$ cat src/rtl/spi_pkg.sv
// Shared constants and FSM state type for the SPI slave.
package spi_pkg;

  localparam int DATA_WIDTH_DEF = 8;

  typedef enum logic [1:0] {
    IDLE  = 2'd0,
    SHIFT = 2'd1,
    DONE  = 2'd2
  } state_t;

endpackage

$ cat src/rtl/spi_sync.sv
// Multi-flop synchronizer for one asynchronous input with rise/fall detection
// on the synchronized level (compared against one extra flop).
module spi_sync #(
  parameter int   STAGES = 2,
  parameter logic INIT   = 1'b0
) (
  input  logic clk,
  input  logic reset,
  input  logic din,
  output logic sync,
  output logic rise,
  output logic fall
);

  logic [STAGES-1:0] chain;
  logic              prev;

  always_ff @(posedge clk) begin
    if (reset) begin
      chain <= {STAGES{INIT}};
      prev  <= INIT;
    end else begin
      chain <= {chain[STAGES-2:0], din};
      prev  <= chain[STAGES-1];
    end
  end

  assign sync = chain[STAGES-1];
  assign rise = sync & ~prev;
  assign fall = ~sync & prev;

endmodule

$ cat src/rtl/spi_slave.sv
// SPI mode-0 slave oversampled by the system clock. Bit order is MSB first
// unless SPI_SLAVE_LSB_FIRST_EN is defined, which makes both directions LSB first.
module spi_slave
  import spi_pkg::*;
#(
  parameter int DATA_WIDTH  = DATA_WIDTH_DEF,
  parameter int SYNC_STAGES = 2
) (
  input  logic                  clk,
  input  logic                  reset,
  input  logic [DATA_WIDTH-1:0] d,
  input  logic                  load,
  input  logic                  ss,
  input  logic                  sck,
  input  logic                  mosi,
  output logic                  miso,
  output logic [DATA_WIDTH-1:0] q,
  output logic                  finished,
  output logic                  busy
);

  localparam int            CW   = $clog2(DATA_WIDTH + 1);
  localparam logic [CW-1:0] LAST = CW'(DATA_WIDTH - 1);

  // Handshake: load is a single-cycle strobe with no back-pressure; finished
  // is a single-cycle valid for q with no ready -- the consumer must take it.

  state_t                state;
  logic [DATA_WIDTH-1:0] tx_buf;
  logic [DATA_WIDTH-1:0] shift_out;
  logic [DATA_WIDTH-1:0] rx;
  logic [DATA_WIDTH-1:0] rx_next;
  logic [DATA_WIDTH-1:0] shift_next;
  logic [DATA_WIDTH-1:0] reload_val;
  logic [CW-1:0]         cnt;
  logic                  reload_pending;

  logic ss_s, ss_rise, ss_fall;
  logic sck_level_unused, sck_rise, sck_fall;
  logic mosi_s, unused_mosi_rise, unused_mosi_fall;

  spi_sync #(.STAGES(SYNC_STAGES), .INIT(1'b1)) u_sync_ss (
    .clk(clk), .reset(reset), .din(ss),
    .sync(ss_s), .rise(ss_rise), .fall(ss_fall)
  );

  spi_sync #(.STAGES(SYNC_STAGES), .INIT(1'b0)) u_sync_sck (
    .clk(clk), .reset(reset), .din(sck),
    .sync(sck_level_unused), .rise(sck_rise), .fall(sck_fall)
  );

  spi_sync #(.STAGES(SYNC_STAGES), .INIT(1'b0)) u_sync_mosi (
    .clk(clk), .reset(reset), .din(mosi),
    .sync(mosi_s), .rise(unused_mosi_rise), .fall(unused_mosi_fall)
  );

  // First bit on the wire for a freshly loaded shift word.
  function automatic logic head(input logic [DATA_WIDTH-1:0] v);
`ifdef SPI_SLAVE_LSB_FIRST_EN
    return v[0];
`else
    return v[DATA_WIDTH-1];
`endif
  endfunction

  always_comb begin
    reload_val = load ? d : tx_buf;
`ifdef SPI_SLAVE_LSB_FIRST_EN
    rx_next    = {mosi_s, rx[DATA_WIDTH-1:1]};
    shift_next = shift_out >> 1;
`else
    rx_next    = {rx[DATA_WIDTH-2:0], mosi_s};
    shift_next = shift_out << 1;
`endif
  end

  always_ff @(posedge clk) begin
    if (reset) begin
      state          <= IDLE;
      tx_buf         <= '0;
      shift_out      <= '0;
      rx             <= '0;
      cnt            <= '0;
      reload_pending <= 1'b0;
      miso           <= 1'b1;
      q              <= '0;
      finished       <= 1'b0;
      busy           <= 1'b0;
    end else begin
      finished <= 1'b0;
      if (load) tx_buf <= d;
      case (state)
        IDLE: begin
          if (ss_fall) begin
            state          <= SHIFT;
            shift_out      <= reload_val;
            miso           <= head(reload_val);
            cnt            <= '0;
            rx             <= '0;
            reload_pending <= 1'b0;
            busy           <= 1'b1;
          end
        end
        SHIFT: begin
          if (ss_rise) begin
            state          <= IDLE;
            busy           <= 1'b0;
            miso           <= 1'b1;
            reload_pending <= 1'b0;
          end else begin
            if (sck_rise) begin
              rx  <= rx_next;
              cnt <= cnt + 1'b1;
              if (cnt == LAST) begin
                state    <= DONE;
                q        <= rx_next;
                finished <= 1'b1;
              end
            end
            // After a completed frame the next falling edge starts a new word.
            if (sck_fall) begin
              if (reload_pending) begin
                shift_out      <= reload_val;
                miso           <= head(reload_val);
                reload_pending <= 1'b0;
              end else begin
                shift_out <= shift_next;
                miso      <= head(shift_next);
              end
            end
          end
        end
        DONE: begin
          if (!ss_s) begin
            state          <= SHIFT;
            cnt            <= '0;
            reload_pending <= 1'b1;
          end else begin
            state <= IDLE;
            busy  <= 1'b0;
            miso  <= 1'b1;
          end
        end
        default: state <= IDLE;
      endcase
    end
  end

endmodule

$ cat config.mk
export PLATFORM = asap7
export DESIGN_NAME = spi_slave
export DESIGN_NICKNAME = d
export VERILOG_FILES = /design/src/rtl/spi_pkg.sv /design/src/rtl/spi_sync.sv /design/src/rtl/spi_slave.sv
export SDC_FILE = /design/constraint.sdc
export NUM_CORES = 1
export LEC_CHECK = 0
export ABC_AREA = 1
export BUFFER_PORTS_ARGS = -buffer_cell BUFx2_ASAP7_75t_R
export CORE_MARGIN = 1.5
export CORE_UTILIZATION = 40
export CORNER = TC
export DETAILED_ROUTE_END_ITERATION = 10
export RECOVER_POWER = 50
export SYNTH_ARGS = -nofsm -noshare
export SYNTH_HDL_FRONTEND = slang
export SYNTH_SLANG_ARGS = --single-unit
$ cat constraint.sdc
# times in ps, capacitances in fF
create_clock -name clk -period 670 [get_ports clk]
set_input_delay 0 -clock clk [delete_from_list [all_inputs] [get_ports clk]]
set_output_delay 0 -clock clk [all_outputs]
set_load 0.5 [all_outputs]
$ cat asap7_excerpts/config.mk
# Excerpt of asap7/config.mk
# The design's config.mk overrides what is set with ?=.
export DONT_USE_CELLS          = *x1p*_ASAP7* *xp*_ASAP7*
export DONT_USE_CELLS          += SDF* ICG*
export PLACE_DENSITY ?= 0.60
export MIN_ROUTING_LAYER       ?= M2
export MIN_CLK_ROUTING_LAYER   ?= M4
export MAX_ROUTING_LAYER       ?= M7
$ cat asap7_excerpts/tech.lef
# Excerpt of asap7/lef/asap7_tech_1x_201209.lef
LAYER M1
  TYPE ROUTING ;
  DIRECTION VERTICAL ;
  PITCH 0.036 ;
  WIDTH 0.018 ;
END M1
LAYER M2
  TYPE ROUTING ;
  DIRECTION HORIZONTAL ;
  WIDTH 0.018 ;
  PITCH 0.045 0.036 ;
END M2
LAYER M3
  TYPE ROUTING ;
  DIRECTION VERTICAL ;
  PITCH 0.036 ;
  WIDTH 0.018 ;
END M3
LAYER M4
  TYPE ROUTING ;
  DIRECTION HORIZONTAL ;
  PITCH 0.048 ;
  WIDTH 0.024 ;
END M4
LAYER M5
  TYPE ROUTING ;
  DIRECTION VERTICAL ;
  PITCH 0.048 ;
  WIDTH 0.024 ;
END M5
LAYER M6
  TYPE ROUTING ;
  DIRECTION HORIZONTAL ;
  PITCH 0.064 ;
  WIDTH 0.032 ;
END M6
LAYER M7
  TYPE ROUTING ;
  DIRECTION VERTICAL ;
  PITCH 0.064 ;
  WIDTH 0.032 ;
  TYPE ROUTING ;
  DIRECTION VERTICAL ;
END M7
# Excerpt of asap7/lef/asap7sc7p5t_28_R_1x_220121a.lef
SITE asap7sc7p5t
  CLASS CORE ;
  SIZE 0.054 BY 0.270 ;
END asap7sc7p5t
$ cat asap7_excerpts/setRC.tcl
# Excerpt of asap7/setRC.tcl
# Resistance in kohm and capacitance in fF, per um of wire. Final timing uses extracted values instead.
set_layer_rc -layer M2 -resistance 4.62311E-02 -capacitance 1.84542E-01
set_layer_rc -layer M3 -resistance 3.63251E-02 -capacitance 1.53955E-01
set_layer_rc -layer M4 -resistance 2.03083E-02 -capacitance 1.89434E-01
set_layer_rc -layer M5 -resistance 1.93005E-02 -capacitance 1.71593E-01
set_layer_rc -layer M6 -resistance 1.18619E-02 -capacitance 1.76146E-01
set_layer_rc -layer M7 -resistance 1.25311E-02 -capacitance 1.47030E-01
set_wire_rc -signal -resistance 3.23151E-02 -capacitance 1.73323E-01
set_wire_rc -clock -resistance 5.13971E-02 -capacitance 1.44549E-01
$ cat asap7_excerpts/cells.lib
/* An excerpt, not the whole library; the values are those that the flow read. It holds, for a
   selection of cell families, the type with the most instances after synthesis of the first run.
   Some cells of the worst setup path after synthesis of the first run are included. Some of that
   path's arcs have their delay table, in full. Units and nominal conditions, the same in each file,
   are given once. Other cells, attributes and tables are omitted. */
/* asap7/lib/NLDM/asap7sc7p5t_INVBUF_RVT_TT_nldm_220122.lib.gz */
library (asap7sc7p5t_INVBUF_RVT_TT_nldm_211120) {
  delay_model : table_lookup;
  capacitive_load_unit (1,ff);
  leakage_power_unit : "1pW";
  time_unit : "1ps";
  voltage_unit : "1V";
  input_threshold_pct_fall : 50;
  input_threshold_pct_rise : 50;
  nom_temperature : 25;
  nom_voltage : 0.7;
  output_threshold_pct_fall : 50;
  output_threshold_pct_rise : 50;
  slew_lower_threshold_pct_fall : 10;
  slew_lower_threshold_pct_rise : 10;
  slew_upper_threshold_pct_fall : 90;
  slew_upper_threshold_pct_rise : 90;
  operating_conditions (PVT_0P7V_25C) {
    process : 1;
    temperature : 25;
    voltage : 0.7;
  }
  lu_table_template (delay_template_7x7_x1) {
    variable_1 : input_net_transition;
    variable_2 : total_output_net_capacitance;
  }
  cell (INVx1_ASAP7_75t_R) {
    area : 0.04374;
    leakage_power () {
      value : 51.1588;
    }
    pin (Y) {
      direction : output;
      function : "!A";
    }
    pin (A) {
      direction : input;
      capacitance : 0.619928;
      rise_capacitance : 0.619928;
      fall_capacitance : 0.619647;
    }
  }
  cell (INVx2_ASAP7_75t_R) {
    area : 0.05832;
    pin (Y) {
      direction : output;
      function : "!A";
      timing () {
        related_pin : "A";
        timing_sense : negative_unate;
        timing_type : combinational;
        cell_rise (delay_template_7x7_x1) {
          index_1 ("5, 10, 20, 40, 80, 160, 320");
          index_2 ("1.44, 2.88, 5.76, 11.52, 23.04, 46.08, 92.16");
          values ( \
            "6.49347, 9.41474, 15.2047, 26.5584, 49.3146, 94.8683, 185.85", \
            "8.27935, 11.1874, 16.9408, 28.3718, 51.0889, 96.5722, 187.521", \
            "11.0707, 14.8192, 20.7805, 32.1129, 54.7735, 100.292, 191.147", \
            "14.8689, 20.0835, 27.8112, 39.6002, 62.1793, 107.58, 198.812", \
            "20.0249, 27.2426, 38.1003, 53.869, 77.4781, 122.866, 213.88", \
            "27.0267, 36.9854, 52.263, 74.0819, 105.708, 153.744, 243.782", \
            "36.7686, 50.5268, 71.2707, 101.886, 145.512, 209.626, 305.512" \
          );
        }
      }
    }
    pin (A) {
      direction : input;
      capacitance : 1.19281;
      rise_capacitance : 1.19281;
      fall_capacitance : 1.19161;
    }
  }
}
/* asap7/lib/NLDM/asap7sc7p5t_OA_RVT_TT_nldm_211120.lib.gz */
library (asap7sc7p5t_OA_RVT_TT_nldm_211120) {
  cell (OAI21x1_ASAP7_75t_R) {
    area : 0.11664;
    leakage_power () {
      value : 140.085;
    }
    pin (Y) {
      direction : output;
      function : "(!A1 * !A2) + (!B)";
    }
    pin (A1) {
      direction : input;
      capacitance : 1.1124;
      rise_capacitance : 1.1124;
      fall_capacitance : 1.09705;
    }
    pin (A2) {
      direction : input;
      capacitance : 0.952497;
      rise_capacitance : 0.952497;
      fall_capacitance : 0.952422;
    }
    pin (B) {
      direction : input;
      capacitance : 1.25069;
      rise_capacitance : 1.24855;
      fall_capacitance : 1.25069;
    }
  }
}
/* asap7/lib/NLDM/asap7sc7p5t_SEQ_RVT_TT_nldm_220123.lib */
library (asap7sc7p5t_SEQ_RVT_TT_nldm_220123) {
  lu_table_template (delay_template_7x7) {
    variable_1 : input_net_transition;
    variable_2 : total_output_net_capacitance;
  }
  cell (DFFHQNx1_ASAP7_75t_R) {
    area : 0.2916;
    leakage_power () {
      value : 229.737;
    }
    pin (QN) {
      direction : output;
      function : "IQN";
      timing () {
        related_pin : "CLK";
        timing_sense : non_unate;
        timing_type : rising_edge;
        cell_rise (delay_template_7x7) {
          index_1 ("5, 10, 20, 40, 80, 160, 320");
          index_2 ("0.72, 1.44, 2.88, 5.76, 11.52, 23.04, 46.08");
          values ( \
            "46.8856, 51.7585, 59.6949, 73.0025, 96.6372, 142.289, 233.065", \
            "48.6113, 53.4897, 61.4278, 74.7336, 98.3684, 144.016, 234.801", \
            "51.8696, 56.7494, 64.6866, 77.9935, 101.628, 147.28, 238.056", \
            "57.2704, 62.1524, 70.0953, 83.3979, 107.046, 152.682, 243.462", \
            "64.7174, 69.5804, 77.5282, 90.8352, 114.478, 160.117, 250.894", \
            "74.8327, 79.7006, 87.6505, 100.964, 124.6, 170.263, 261.046", \
            "88.0252, 92.9301, 100.866, 114.184, 137.832, 183.475, 274.383" \
          );
        }
      }
    }
    pin (CLK) {
      direction : input;
      capacitance : 0.474736;
      rise_capacitance : 0.474467;
      fall_capacitance : 0.474736;
    }
    pin (D) {
      direction : input;
      capacitance : 0.558822;
      rise_capacitance : 0.558822;
      fall_capacitance : 0.555706;
    }
    ff (IQN,IQNN) {
      clocked_on : "CLK";
      next_state : "!D";
    }
  }
}
/* asap7/lib/NLDM/asap7sc7p5t_SIMPLE_RVT_TT_nldm_211120.lib.gz */
library (asap7sc7p5t_SIMPLE_RVT_TT_nldm_211120) {
  lu_table_template (delay_template_7x7_x1) {
    variable_1 : input_net_transition;
    variable_2 : total_output_net_capacitance;
  }
  cell (NAND2x1_ASAP7_75t_R) {
    area : 0.08748;
    leakage_power () {
      value : 91.2355;
    }
    pin (Y) {
      direction : output;
      function : "(!A) + (!B)";
    }
    pin (A) {
      direction : input;
      capacitance : 0.990183;
      rise_capacitance : 0.990183;
      fall_capacitance : 0.953971;
    }
    pin (B) {
      direction : input;
      capacitance : 0.990331;
      rise_capacitance : 0.988843;
      fall_capacitance : 0.990331;
    }
  }
  cell (NOR2x1_ASAP7_75t_R) {
    area : 0.08748;
    leakage_power () {
      value : 82.0628;
    }
    pin (Y) {
      direction : output;
      function : "(!A * !B)";
    }
    pin (A) {
      direction : input;
      capacitance : 1.00136;
      rise_capacitance : 0.963743;
      fall_capacitance : 1.00136;
    }
    pin (B) {
      direction : input;
      capacitance : 1.01718;
      rise_capacitance : 1.01718;
      fall_capacitance : 1.01471;
    }
  }
  cell (NOR2x2_ASAP7_75t_R) {
    area : 0.1458;
    pin (Y) {
      direction : output;
      function : "(!A * !B)";
      timing () {
        related_pin : "A";
        timing_sense : negative_unate;
        timing_type : combinational;
        cell_rise (delay_template_7x7_x1) {
          index_1 ("5, 10, 20, 40, 80, 160, 320");
          index_2 ("1.44, 2.88, 5.76, 11.52, 23.04, 46.08, 92.16");
          values ( \
            "9.42473, 12.3153, 18.0024, 29.2776, 51.7681, 96.7169, 186.599", \
            "10.9319, 13.8412, 19.5567, 30.8409, 53.3391, 98.3042, 188.183", \
            "13.3093, 16.5588, 22.3175, 33.6461, 56.1678, 101.148, 191.059", \
            "16.4824, 20.3832, 27.1956, 38.9716, 61.5099, 106.616, 196.553", \
            "20.5685, 25.7308, 34.2541, 48.2989, 72.3096, 117.356, 207.345", \
            "25.0246, 32.1889, 43.6669, 61.4673, 90.4907, 138.681, 228.939", \
            "29.5983, 39.4457, 55.1439, 79.2723, 115.73, 174.693, 270.315" \
          );
        }
      }
    }
    pin (A) {
      direction : input;
      capacitance : 1.93079;
      rise_capacitance : 1.86264;
      fall_capacitance : 1.93079;
    }
    pin (B) {
      direction : input;
      capacitance : 2.05083;
      rise_capacitance : 2.05083;
      fall_capacitance : 2.04352;
    }
  }
}
[Word level (Yosys, flattened, before mapping)]
Index checks and enable logic that the tools add are counted.
Storage, ports and cells
  bits in latches: 0
  register bits: 48
  bits in writable memories: 0
  input port bits: 14
  bits in read-only memories: 0
  memories: 0
Operators by class
  multiply operators: 0
  reductions and logical operators: 12
  bitwise operators: 11
  shifts and indexed selects: 0
  div/mod/pow operators: 0
  $lt $le $gt $ge: 0
  muxes and demuxes: 37
  equal/unequal tests: 13
  add/sub/neg operators: 1
Operator list (count)
  $mux 7: 7
  $pmux 7 s2: 2
  $reduce_and 4->1: 6
  $mux 4: 4
  $mux 1: 14
  $ne 2x2->1 const B: 6
  $pmux 4 s3: 1
  $ne 3x3->1 const B: 3
  $pmux 1 s3: 3
  $mux 2: 4
  $mux 8: 1
  $not 1->1: 7
  $pmux 2 s3: 1
  $reduce_and 5->1: 1
  $add 4x1->4 const B: 1
  $and 1x1->1: 4
  $eq 4x3->1 const B: 1
  $reduce_or 4->1: 1
  $reduce_and 3->1: 1
  $reduce_bool 3->1: 1
  $eq 2x1->1 const B: 1
  $eq 2x2->1 const B: 1
  $logic_not 2->1: 1
  $ne 2x1->1 const B: 1
  $reduce_bool 2->1: 1

[Depth between registers and ports, before layout]
Gate-level depths: netlist of the first run.
  depth after elaboration: 5
  mapped depth: 8

[Hierarchy]
A second synthesis of the first run with hierarchy kept.
Unflattened totals
  cell total of the unflattened synthesis: 298
  area total of the unflattened synthesis: 38.389 um^2
By module, submodules not included
  spi_slave: area an instance 33.694 um^2, seq. area each 11.664 um^2, times used 1, cells each 264
  spi_sync at u_sync_mosi ...: area an instance 1.545 um^2, seq. area each 0.875 um^2, times used 2, cells each 11
  spi_sync at u_sync_ss: area an instance 1.604 um^2, seq. area each 0.875 um^2, times used 1, cells each 12

[Worst setup path after synthesis of the first run]
Ideal clock, no wire load.
  path kind: flip-flop to flip-flop
  start: reg state[0]
  end: reg q[0]
  stages on the path, launching flop included: 9
  data required time: 649.6 ps
  path slack: 420.4 ps
  arrival time: 229.2 ps
  path through: DFFHQNx1 > INVx3 > NAND2x2 > NOR2x2 > INVx2 > NOR2x2 > BUFx6f > AND2x2 > NOR2x2
On the way
  longest elaborated chain between the ends: 2
RTL lines
  start, declared: RTL line spi_slave.sv:28  | state_t state;
  start signal, assigned: RTL line spi_slave.sv:79  | state <= IDLE;
  start signal, assigned: RTL line spi_slave.sv:95  | state <= SHIFT;
  start signal, assigned: RTL line spi_slave.sv:106  | state <= IDLE;
  $eq 2x1->1: RTL line spi_slave.sv:92  | case (state)
  $reduce_and 4->1 (no line)
  end signal, assigned: RTL line spi_slave.sv:116  | q <= rx_next;
  end, declared: RTL line spi_slave.sv:17  | output logic [DATA_WIDTH-1:0] q,
Every way passes these cells.
A chain may end at the register's enable or synchronous reset.

[Worst setup path in the final report of the first run]
  start: reg state[1]
  end: reg shift_out[1]
On the way
  longest elaborated chain between the ends: 3
  elaborated cells between the ends (all ways): 8
  those cells by class: eq/ne (4); mux (1); reduce/logical (3)
RTL lines
  $eq 2x1->1 or $logic_not 2->1 (tied branches): RTL line spi_slave.sv:92
  $ne 2x2->1 (no line) or $reduce_bool 2->1 (tied branches)
  $reduce_and 4->1 (no line)
  end signal, assigned: RTL line spi_slave.sv:96  | shift_out <= reload_val;
  end signal, assigned: RTL line spi_slave.sv:123  | shift_out <= reload_val;
  end signal, assigned: RTL line spi_slave.sv:127  | shift_out <= shift_next;
  end, declared: RTL line spi_slave.sv:30  | logic [DATA_WIDTH-1:0] shift_out;
Several ways; a longest one is shown, not always the timed one.

[Use of the excerpt's cells after synthesis of the first run]
Instances and area
  DFFHQNx1: count 48, total area 13.997 um^2
  INVx1: count 41, total area 1.793 um^2
  NAND2x1: count 39, total area 3.412 um^2
  OAI21x1: count 34, total area 3.966 um^2
  NOR2x1: count 32, total area 2.799 um^2
  NOR2x2: count 8, total area 1.166 um^2
  INVx2: count 2, total area 0.117 um^2
  types not in the excerpt (19): count 81, total area 8.675 um^2
  all cells: count 285, total area 35.925 um^2

[Cell delays on the worst setup path before layout of the first run]
Ideal clock, no wire load.
Launch
  path kind: flip-flop to flip-flop
  clock arrival at the launching flip-flop: 0.0 ps
Arc by arc
  DFFHQNx1: arc CLK -> QN, edge in and out rise -> rise, input transition 0.0 ps, fanout 4, load capacitance 3.73 fF, arc delay 61.9 ps, output arrival 61.9 ps
  INVx3: arc A -> Y, edge in and out rise -> fall, input transition 44.1 ps, fanout 5, load capacitance 4.76 fF, arc delay 18.7 ps, output arrival 80.6 ps
  NAND2x2: arc B -> Y, edge in and out fall -> rise, input transition 20.8 ps, fanout 7, load capacitance 9.63 fF, arc delay 30.9 ps, output arrival 111.5 ps
  NOR2x2: arc A -> Y, edge in and out rise -> fall, input transition 49.2 ps, fanout 4, load capacitance 3.74 fF, arc delay 25.6 ps, output arrival 137.1 ps
  INVx2: arc A -> Y, edge in and out fall -> rise, input transition 26.7 ps, fanout 1, load capacitance 1.86 fF, arc delay 13.6 ps, output arrival 150.7 ps
  NOR2x2: arc A -> Y, edge in and out rise -> fall, input transition 15.2 ps, fanout 8, load capacitance 4.89 fF, arc delay 18.1 ps, output arrival 168.7 ps
  BUFx6f: arc A -> Y, edge in and out fall -> fall, input transition 26.4 ps, fanout 10, load capacitance 8.67 fF, arc delay 27.4 ps, output arrival 196.1 ps
  AND2x2: arc B -> Y, edge in and out fall -> fall, input transition 14.9 ps, fanout 1, load capacitance 1.93 fF, arc delay 23.6 ps, output arrival 219.7 ps
  NOR2x2: arc A -> Y, edge in and out fall -> rise, input transition 11.7 ps, fanout 1, load capacitance 0.56 fF, arc delay 9.5 ps, output arrival 229.2 ps
At the end point
  arrival time: 229.2 ps
  data required time: 649.6 ps
  path slack: 420.4 ps

==> flow_summary.json, run 1 <==
{
  "cp-startpoint": "state[1]$_SDFFE_PP0P_",
  "pwr-share-comb_pct": 15.8,
  "tns_ps": 0,
  "clock.fmax_ghz": 3.20,
  "grt_max_degree": 34,
  "required_ps": 726,
  "core.rowCount": 34,
  "crit_path_end_kind": "register",
  "core_sq_um": 86.8,
  "grt_use_m4_pct": 1.62,
  "cpPeakStageDelay_ps": 87,
  "grtUsageTotal_pct": 4.69,
  "die_y_um": 12.5,
  "drc": 0,
  "postCtsSetupBuffers": 0,
  "fin_crit_sh_pct": 46.6,
  "maxCapViolCount": 0,
  "ys_seq_elements": 48,
  "clock_power_share_pct": 26.5,
  "drt_iter0_drc": 45,
  "ys_seq_area_share_pct": 39.0,
  "critPathSlowestCell": "DFFHQNx1",
  "initial_core_util_pct": 41.4,
  "placed_cell_area_sq_um": 38.5,
  "final.min_clock_period_ps": 313,
  "port-buffer-count": 24,
  "nets": 360,
  "internal_power_uw": 107,
  "critPathMaxFanout": 11,
  "cts.reportedPaths.clkPinSlew_ps": 47,
  "via_per_inst": 5.44,
  "stdcell_count": 415,
  "grt_util_m2_pct": 10.8,
  "p_sw_share_pct": 29.8,
  "place_inst": 365,
  "p_seq_share_pct": 57.7,
  "syn_area_sq_um": 35.9,
  "drive_gt1_share_pct": 32.6,
  "rsz0062_at_grt": "false",
  "ctsResizeCount": 0,
  "first_global_vias": 2242,
  "yosysTopAreaCell": "DFFHQNx1",
  "fin_area_sq_um": 42.4,
  "htreeDepth": 2,
  "syn_to_final_growth_pct": 17.9,
  "ys_top_cells_by_area": "DFFHQNx1, OAI21x1, NAND2x1",
  "vias": 2257,
  "ir_drop_v": 0.000975,
  "finalWeightedCongestion": 0.531,
  "clock_sinks": 48,
  "wirelength_um": 540,
  "yosysMostFrequentCell": "DFFHQNx1",
  "synth_nets": 299,
  "leakage_nw": 36.1,
  "route.m3.wl_um": 254,
  "power_density_nw_per_um2": 3600,
  "slew_headroom_pct": 37.4,
  "dp.final_hpwl_um": 383,
  "wl_m4_um": 31,
  "dp_slack_ps": 364,
  "finalHoldViolCount": 0,
  "clockBufferDepth": 2,
  "async_flop_share_pct": 0,
  "timing.rr.start": "state[1]$_SDFFE_PP0P_",
  "min-delay-path-class": "input pin to register",
  "cts_root_buffer": "BUFx2",
  "cts_tree": "done",
  "top_usage_layer": "M2",
  "die_x_um": 12.5,
  "worstPathCellList": "INVx1 > AO21x1 > NOR2x2 > NAND2x1 > AOI21x1",
  "maxSlewViolCount": 0,
  "antenna_cells": 0,
  "wl_per_cell_um": 1.30,
  "die_area_sq_um": 156,
  "ioPinCount": 25,
  "first_pass_iters": 2,
  "numCtsBuffers": 5,
  "p_sw_uw": 45.4,
  "cp-start-kind": "register",
  "setup_violations": 0,
  "worst_slew_pin_slew_ps": 200,
  "rr_worst_depth": 5,
  "grt_pass1_wl_um": 965,
  "netlist_top_cells_count": "DFFHQNx1, INVx1, NAND2x1",
  "antenna_left": 0,
  "r2r_slack_ps": 357,
  "outcome": "finished clean",
  "synth_area_per_cell_sq_um": 0.126,
  "m3_usage_pct": 9.03,
  "r2r-end": "shift_out[1]$_SDFFE_PP0P_",
  "clk_latency_ps": 59,
  "crit_arrival_ps": 368,
  "path_class": "register to register",
  "critPathCapture": "shift_out[1]$_SDFFE_PP0P_",
  "yosysWarningCount": 1,
  "fin_skew_ps": 5.97,
  "synth_cell_types": 26,
  "synth_cells": 285,
  "synth_top_cell_area_share_pct": 39.0,
  "wl_m2_um": 239,
  "ys.flop_type": "DFFHQNx1",
  "fin_ws_ps": 357,
  "gr-total-overflow": 0
}
[worst max-delay path: cells and delay by family (launching register included)]
kind,cells,cell delay [ps]
flops,1,87
compound gates,2,81
buf+inv,1,71
simple gates,2,67
[cell usage in the layout (no fill, tap or decap), types with 2 or more instances in the layout]
| master | count |
|---|---|
| AND2x2 | 13 |
| AO21x1 | 6 |
| AOI211x1 | 2 |
| AOI21x1 | 23 |
| BUFx2 | 72 |
| DFFHQNx1 | 48 |
| INVx1 | 41 |
| INVx2 | 2 |
| INVx3 | 3 |
| NAND2x1 | 39 |
| NAND2x2 | 2 |
| NAND3x1 | 4 |
| NOR2x1 | 33 |
| NOR2x2 | 7 |
| OA21x2 | 10 |
| OAI21x1 | 34 |
[worst min path at each step]
stage | startpoint | end | depth (start not counted)
final | load | tx_buf[0]$_SDFF_PP0_ | 4
after global routing | load | tx_buf[0]$_SDFF_PP0_ | 4
after global placement | sck | u_sync_sck.chain[0]$_SDFF_PP0_ | 2
after CTS | ss | u_sync_ss.chain[0]$_SDFF_PP1_ | 5
after detailed placement | mosi | u_sync_mosi.chain[0]$_SDFF_PP0_ | 2
after floorplan | mosi | u_sync_mosi.chain[0]$_SDFF_PP0_ | 1
[logic make-up (layout without fill, tap and decap cells)]
logic type	after synthesis	in the layout	share of synthesized area, %
compound gates	76	76	24.1
simple gates	103	103	27.8
buf+inv	58	120	9.17
flops	48	48	39.0
[timing repair]
action                                  4_1_cts  5_1_grt
hold buffers                                 41        1
endpoints found under the setup margin        0        0
endpoints found under the hold margin        19        1
[area by class of cell]
| cell class | instances | area (sq um) |
|---|---|---|
| clock buffers | 5 | 0.365 |
| clock inverters | 3 | 0.467 |
| fillers | 480 | 44.4 |
| inverters | 45 | 2.10 |
| multi-input cells | 179 | 18.6 |
| flip-flops and latches | 48 | 14.0 |
| well taps | 68 | 1.98 |
| repair buffers | 67 | 4.88 |
[sequential cells by signal (all words and copies together), names as in the netlist]
name               cells
busy                   1
cnt                    4
finished               1
miso                   1
q                      8
reload_pending         1
rx                     7
shift_out              7
state                  2
tx_buf                 8
u_sync_mosi.chain      2
u_sync_sck.chain       2
u_sync_sck.prev        1
u_sync_ss.chain        2
u_sync_ss.prev         1
[power groups by stage]
| stage | registers [mW] | clock network [mW] | logic (mW) |
|---|---|---|---|
| after global placement | 0.0918 | 0 | 0.0200 |
| final | 0.0879 | 0.0404 | 0.0241 |
| after detailed placement | 0.0918 | 0 | 0.0200 |
| after CTS | 0.0879 | 0.0417 | 0.0243 |
| after floorplan | 0.0917 | 0 | 0.0176 |
| after global routing | 0.0881 | 0.0443 | 0.0255 |
[per-stage QoR]
step / power, mW / util [%] / hold WS (ps)
after floorplan: 0.109 / - / 7.06
after global placement: 0.112 / 44.4 / 23.9
after detailed placement: 0.112 / 44.4 / 24.1
after CTS: 0.154 / 48.8 / 2.48
after global routing: 0.158 / 48.8 / 6.84
final: 0.152 / 48.8 / 9.08
[layer usage]
layer	vias up	part of all wire [%]
M5	0	2.6
M4	18	5.7
M6	0	0
M2	1172	44
M1	1006	-
M7	-	0
M3	61	47
Note: power is estimated with default switching activity, not from simulation.
==> inputs of run 2 (changes only) <==
==> constraint.sdc (replaced) <==
# times in ps, capacitances in fF
create_clock -name clk -period 310 [get_ports clk]
set_input_delay 0 -clock clk [delete_from_list [all_inputs] [get_ports clk]]
set_output_delay 0 -clock clk [all_outputs]
set_load 0.5 [all_outputs]
==> run 2 against run 1 <==
Core utilization decreased by 0.050 points. Clock power increased to 2.9 times the previous value. Register-to-register slack got worse by 330 ps. Critical path depth increased by 2. Cell area decreased by 0.10%. Total power increased by 130%. Sequential cell count unchanged. Global-route usage increased by 0.084 points. First-iteration DRC count decreased by 44%. Combinational power increased by 110%.
==> flow_summary.json, run 2 (synthesized netlist as in run 1, its figures left out) <==
{
  "outcome": "finished clean",
  "leakage_nw": 36.6,
  "clock.fmax_ghz": 3.53,
  "fillCellCount": 459,
  "maxSlewViolCount": 0,
  "wirelength_um": 563,
  "drive_gt1_share_pct": 32.0,
  "path_class": "register to register",
  "nets": 357,
  "required_ps": 350,
  "cp-startpoint": "u_sync_ss.chain[1]$_SDFF_PP1_",
  "setup_violations": 0,
  "clockBufferDepth": 2,
  "hold_path_depth": 5,
  "cts.reportedPaths.clkPinSlew_ps": 42,
  "hold_start": "sck",
  "min-delay-path-class": "input pin to register",
  "fin_skew_ps": 5.67,
  "via_per_inst": 5.48,
  "rsz0062_at_grt": "false",
  "dp.final_hpwl_um": 400,
  "clock_sinks": 48,
  "drc": 0,
  "final.min_clock_period_ps": 283,
  "antenna_left": 0,
  "r2r_slack_ps": 27,
  "cts_tree": "done",
  "tns_ps": 0,
  "crit_path_end_kind": "register",
  "power_density_nw_per_um2": 8440,
  "timing.rr.start": "u_sync_ss.chain[1]$_SDFF_PP1_",
  "numCtsBuffers": 5,
  "die_area_sq_um": 156,
  "core_sq_um": 86.8,
  "grtUsageTotal_pct": 4.78,
  "grt_pass1_wl_um": 974,
  "slew_headroom_pct": 39.2,
  "min_to": "u_sync_sck.chain[0]$_SDFF_PP0_",
  "core.rowCount": 34,
  "wl_per_cell_um": 1.37,
  "initial_core_util_pct": 41.4,
  "antenna_cells": 0,
  "ioPinCount": 25,
  "vias": 2258,
  "total_power_uw": 357,
  "cp-start-kind": "register",
  "cts_root_buffer": "BUFx2",
  "critPathMaxFanout": 10,
  "layout_commonest_cell": "BUFx2",
  "first_global_vias": 2226,
  "r2r-end": "rx[4]$_SDFFE_PP0P_",
  "ir_drop_v": 0.00276,
  "rr_worst_depth": 7,
  "die_x_um": 12.5,
  "die_y_um": 12.5,
  "crit_arrival_ps": 323,
  "worst_slew_pin_slew_ps": 195,
  "drt_iter0_drc": 25,
  "grt_max_degree": 33,
  "syn_to_final_growth_pct": 17.8,
  "maxCapViolCount": 0,
  "gr-total-overflow": 0,
  "seq_area_sq_um": 14.0,
  "first_pass_iters": 4,
  "ctsResizeCount": 0,
  "layout_common_cells": "BUFx2, DFFHQNx1, INVx1",
  "finalHoldViolCount": 0,
  "htreeDepth": 2,
  "reg_top3": "q (8), tx_buf (8)",
  "multi_input_area_sq_um": 18.6,
  "port-buffer-count": 24,
  "clk_latency_ps": 57,
  "fin_crit_sh_pct": 91.3,
  "finalWeightedCongestion": 0.538
}
## run 2: routing by layer
metal / vias up / wire (um) / track usage, %
M7: - / 0 / 0
M6: 0 / 0 / 0
M5: 0 / 17 / 1.42
M4: 17 / 32 / 1.72
M3: 67 / 266 / 9.50
M2: 1174 / 246 / 10.6
M1: 1000 / - / -
## run 2: power breakdown
group / switching, mW / internal [mW]
clock: 0.0583 / 0.0574
combinational: 0.0307 / 0.0209
sequential: 0.00239 / 0.188
## run 2: per-stage QoR
stage | utilization [%] | worst slack [ps] | std cells | instance area [sq um] | hold slack [ps]
floorplan | - | 60.4 | 285 | 35.9 | 7.06
global placement | 44.7 | 43.1 | 368 | 38.8 | 23.8
detailed placement | 44.7 | 38.6 | 368 | 38.8 | 24.1
CTS | 48.9 | 33.5 | 412 | 42.4 | 4.38
global route | 48.8 | 13.1 | 412 | 42.3 | 2.01
finish | 48.8 | 27.0 | 412 | 42.3 | 6.40
## run 2: layout make-up
class	count	area share, %
Tap cell	68	4.68
Clock buffer	8	2.34
Multi-Input combinational cell	179	43.9
Sequential cell	48	33.1
Inverter	45	4.96
Timing Repair Buffer	64	11.1
## run 2: critical path, stage by stage (launching register included)
cell and delay [ps]:
DFFHQNx1 72, INVx1 33, NOR2x1 18, NOR2x1 36
NOR2x2 34, NAND2x2 40, OAI21x1 17, AOI21x1 13
## run 2: repair_timing
item | 4_1_cts | 5_1_grt
setup buffers | 0 | 0
endpoints found under the hold margin | 21 | 0
hold buffers | 36 | 0
## run 2: worst max path at each step
stage | cells past startpoint | endpoint | slack (ps)
global placement | 6 | q[0]$_SDFFE_PP0P_ | 43
finish | 7 | rx[4]$_SDFFE_PP0P_ | 27
floorplan | 8 | q[0]$_SDFFE_PP0P_ | 60
global route | 7 | cnt[1]$_SDFFE_PP0P_ | 13
detailed placement | 6 | q[0]$_SDFFE_PP0P_ | 39
CTS | 7 | shift_out[3]$_SDFFE_PP0P_ | 33
==> inputs of run 3 (changes only) <==
--- a/config.mk
+++ b/config.mk
@@ -12,6 +12,8 @@
 export CORNER = TC
 export DETAILED_ROUTE_END_ITERATION = 10
 export RECOVER_POWER = 50
+export SETUP_SLACK_MARGIN = 50.0
 export SYNTH_ARGS = -nofsm -noshare
 export SYNTH_HDL_FRONTEND = slang
 export SYNTH_SLANG_ARGS = --single-unit
+export TNS_END_PERCENT = 1
==> constraint.sdc (replaced) <==
# times in ps, capacitances in fF
create_clock -name clk -period 340 [get_ports clk]
set_input_delay 0 -clock clk [delete_from_list [all_inputs] [get_ports clk]]
set_output_delay 0 -clock clk [all_outputs]
set_load 0.5 [all_outputs]
==> run 3 against run 2 <==
Cell area decreased by 1.6%. Sequential share of layout area increased by 0.54 points. Die area unchanged. Non-clock buffer count decreased by 4. Total power decreased by 17%. Worst hold slack got worse by 2.4 ps. Clock skew increased by 1.4 ps. Routed wire length decreased by 2.7%. Global-route usage decreased by 0.066 points. Via count increased by 1.8%. Clock-buffer cell count decreased by 2. Critical path type unchanged. Largest cell class unchanged.
==> flow_summary.json, run 3 (synthesized netlist as in run 1, its figures left out) <==
{
  "worst_slew_pin_slew_ps": 195,
  "fin_skew_ps": 7.09,
  "reg_top3": "q (8), tx_buf (8)",
  "htreeDepth": 2,
  "crit_arrival_ps": 325,
  "place_inst": 367,
  "syn_to_final_growth_pct": 15.9,
  "antenna_cells": 0,
  "crit_path_end_kind": "register",
  "antenna_left": 0,
  "min-delay-path-class": "input pin to register",
  "clk_latency_ps": 58,
  "stdcell_count": 407,
  "path_delay_family": "simple AND/OR/NAND/NOR gates",
  "wirelength_um": 548,
  "die_x_um": 12.5,
  "grt_pass1_wl_um": 964,
  "cp.depth": 7,
  "initial_core_util_pct": 41.4,
  "critPathCapture": "cnt[2]$_SDFFE_PP0P_",
  "layout_common_cells": "BUFx2, DFFHQNx1, INVx1",
  "drive_gt1_share_pct": 31.0,
  "nets": 353,
  "critPathMaxFanout": 10,
  "die_y_um": 12.5,
  "fin_area_sq_um": 41.6,
  "required_ps": 380,
  "final.min_clock_period_ps": 285,
  "maxSlewViolCount": 0,
  "finalWeightedCongestion": 0.542,
  "setup_violations": 0,
  "via_per_inst": 5.65,
  "slew_headroom_pct": 39.1,
  "path_common_cell": "NOR2x1",
  "ir_drop_v": 0.00223,
  "timing.rr.start": "u_sync_ss.chain[1]$_SDFF_PP1_",
  "layout_commonest_cell": "BUFx2",
  "maxCapViolCount": 0,
  "path_buf_inv": 1,
  "finalHoldViolCount": 0,
  "cp-startpoint": "u_sync_ss.chain[1]$_SDFF_PP1_",
  "grtUsageTotal_pct": 4.71,
  "cts_root_buffer": "BUFx2",
  "rsz0062_at_grt": "false",
  "fillCellCount": 482,
  "placed_cell_area_sq_um": 38.7,
  "dp.final_hpwl_um": 392,
  "clock.fmax_ghz": 3.50,
  "critPathSlowestCell": "DFFHQNx1",
  "path_class": "register to register",
  "cts.reportedPaths.clkPinSlew_ps": 44,
  "gr-total-overflow": 0,
  "clock_sinks": 48,
  "die_area_sq_um": 156,
  "cp-start-kind": "register",
  "first_global_vias": 2216,
  "leakage_nw": 35.7,
  "numCtsBuffers": 5,
  "grt_max_degree": 33,
  "cpPeakStageDelay_ps": 72,
  "clockBufferDepth": 2,
  "rr_worst_depth": 7,
  "r2r_slack_ps": 55,
  "r2r-end": "cnt[2]$_SDFFE_PP0P_",
  "vias": 2298,
  "outcome": "finished clean",
  "core.rowCount": 34,
  "drt_iter0_drc": 32,
  "tns_ps": 0,
  "wl_per_cell_um": 1.35,
  "worstPathCellList": "INVx1 > NOR2x1 > NOR2x1 > NOR2x2 > NAND2x2 > OAI21x1 > AOI21x1",
  "total_power_uw": 296,
  "fin_crit_sh_pct": 83.9,
  "port-buffer-count": 24,
  "core_sq_um": 86.8,
  "drc": 0,
  "first_pass_iters": 2,
  "cts_tree": "done",
  "power_density_nw_per_um2": 7110,
  "ioPinCount": 25
}
[run 3: cell count changes in the layout (fill, tap and decap cells not counted), sizes merged]
cell  delta
BUF      -6
INV      +1
[run 3: area by class of cell]
cell class / count / area [sq um] / share of cell area (%)
well taps: 68 / 1.98 / 4.76
flip-flops and latches: 48 / 14.0 / 33.6
clock buffers: 6 / 0.481 / 1.16
inverters: 45 / 2.10 / 5.04
clock inverters: 1 / 0.102 / 0.245
multi-input cells: 179 / 18.6 / 44.6
repair buffers: 60 / 4.40 / 10.6
[run 3: worst min-delay path: stages]
cell and delay, ps:
BUFx2 31, AO21x1 32, AND2x2 19
[run 3: metal layers]
layer | share of wire (%) | wire length (um) | up-vias | track usage (%)
M7 | 0 | 0 | - | 0
M5 | 3.8 | 21 | 0 | 1.72
M3 | 47 | 258 | 81 | 9.09
M2 | 44 | 239 | 1208 | 10.7
M6 | 0 | 0 | 0 | 0
M1 | - | - | 991 | -
M4 | 5.3 | 29 | 18 | 1.54
[run 3: how the worst min path moves through the flow]
stage          startpoint                         endpoint  slack (ps)  depth (start not counted)
2_1_floorplan        mosi  u_sync_mosi.chain[0]$_SDFF_PP0_           7                          1
3_3_place_gp          sck   u_sync_sck.chain[0]$_SDFF_PP0_          24                          2
3_5_place_dp          sck   u_sync_sck.chain[0]$_SDFF_PP0_          24                          2
4_1_cts              load             tx_buf[7]$_SDFF_PP0_           2                          3
5_1_grt               sck   u_sync_sck.chain[0]$_SDFF_PP0_           2                          5
6_report             load             tx_buf[7]$_SDFF_PP0_           4                          3
[run 3: where the power goes]
| part | leakage, nW | switching (mW) | total (mW) | internal, mW |
|---|---|---|---|---|
| logic | 24.5 | 0.0277 | 0.0462 | 0.0185 |
| clock network | 0.605 | 0.0542 | 0.0767 | 0.0224 |
| registers | 10.6 | 0.00226 | 0.173 | 0.171 |
| total | 35.7 | 0.0842 | 0.296 | 0.212 |
[run 3: what timing repair did]
item                                    4_1_cts  5_1_grt
hold endpoints to repair                     19        0
endpoints found under the setup margin        0        8
hold buffers                                 33        0
gates resized for setup                       0        1
setup buffers                                 0        0
[run 3: per-stage QoR]
step	setup WS (ps)	utilization (%)	hold WS, ps
2_1_floorplan	90.4	-	7.06
3_3_place_gp	72.4	44.6	23.9
3_5_place_dp	66.0	44.6	24.0
4_1_cts	59.2	48.1	2.39
5_1_grt	43.3	48.0	2.39
6_report	54.6	48.0	4.05
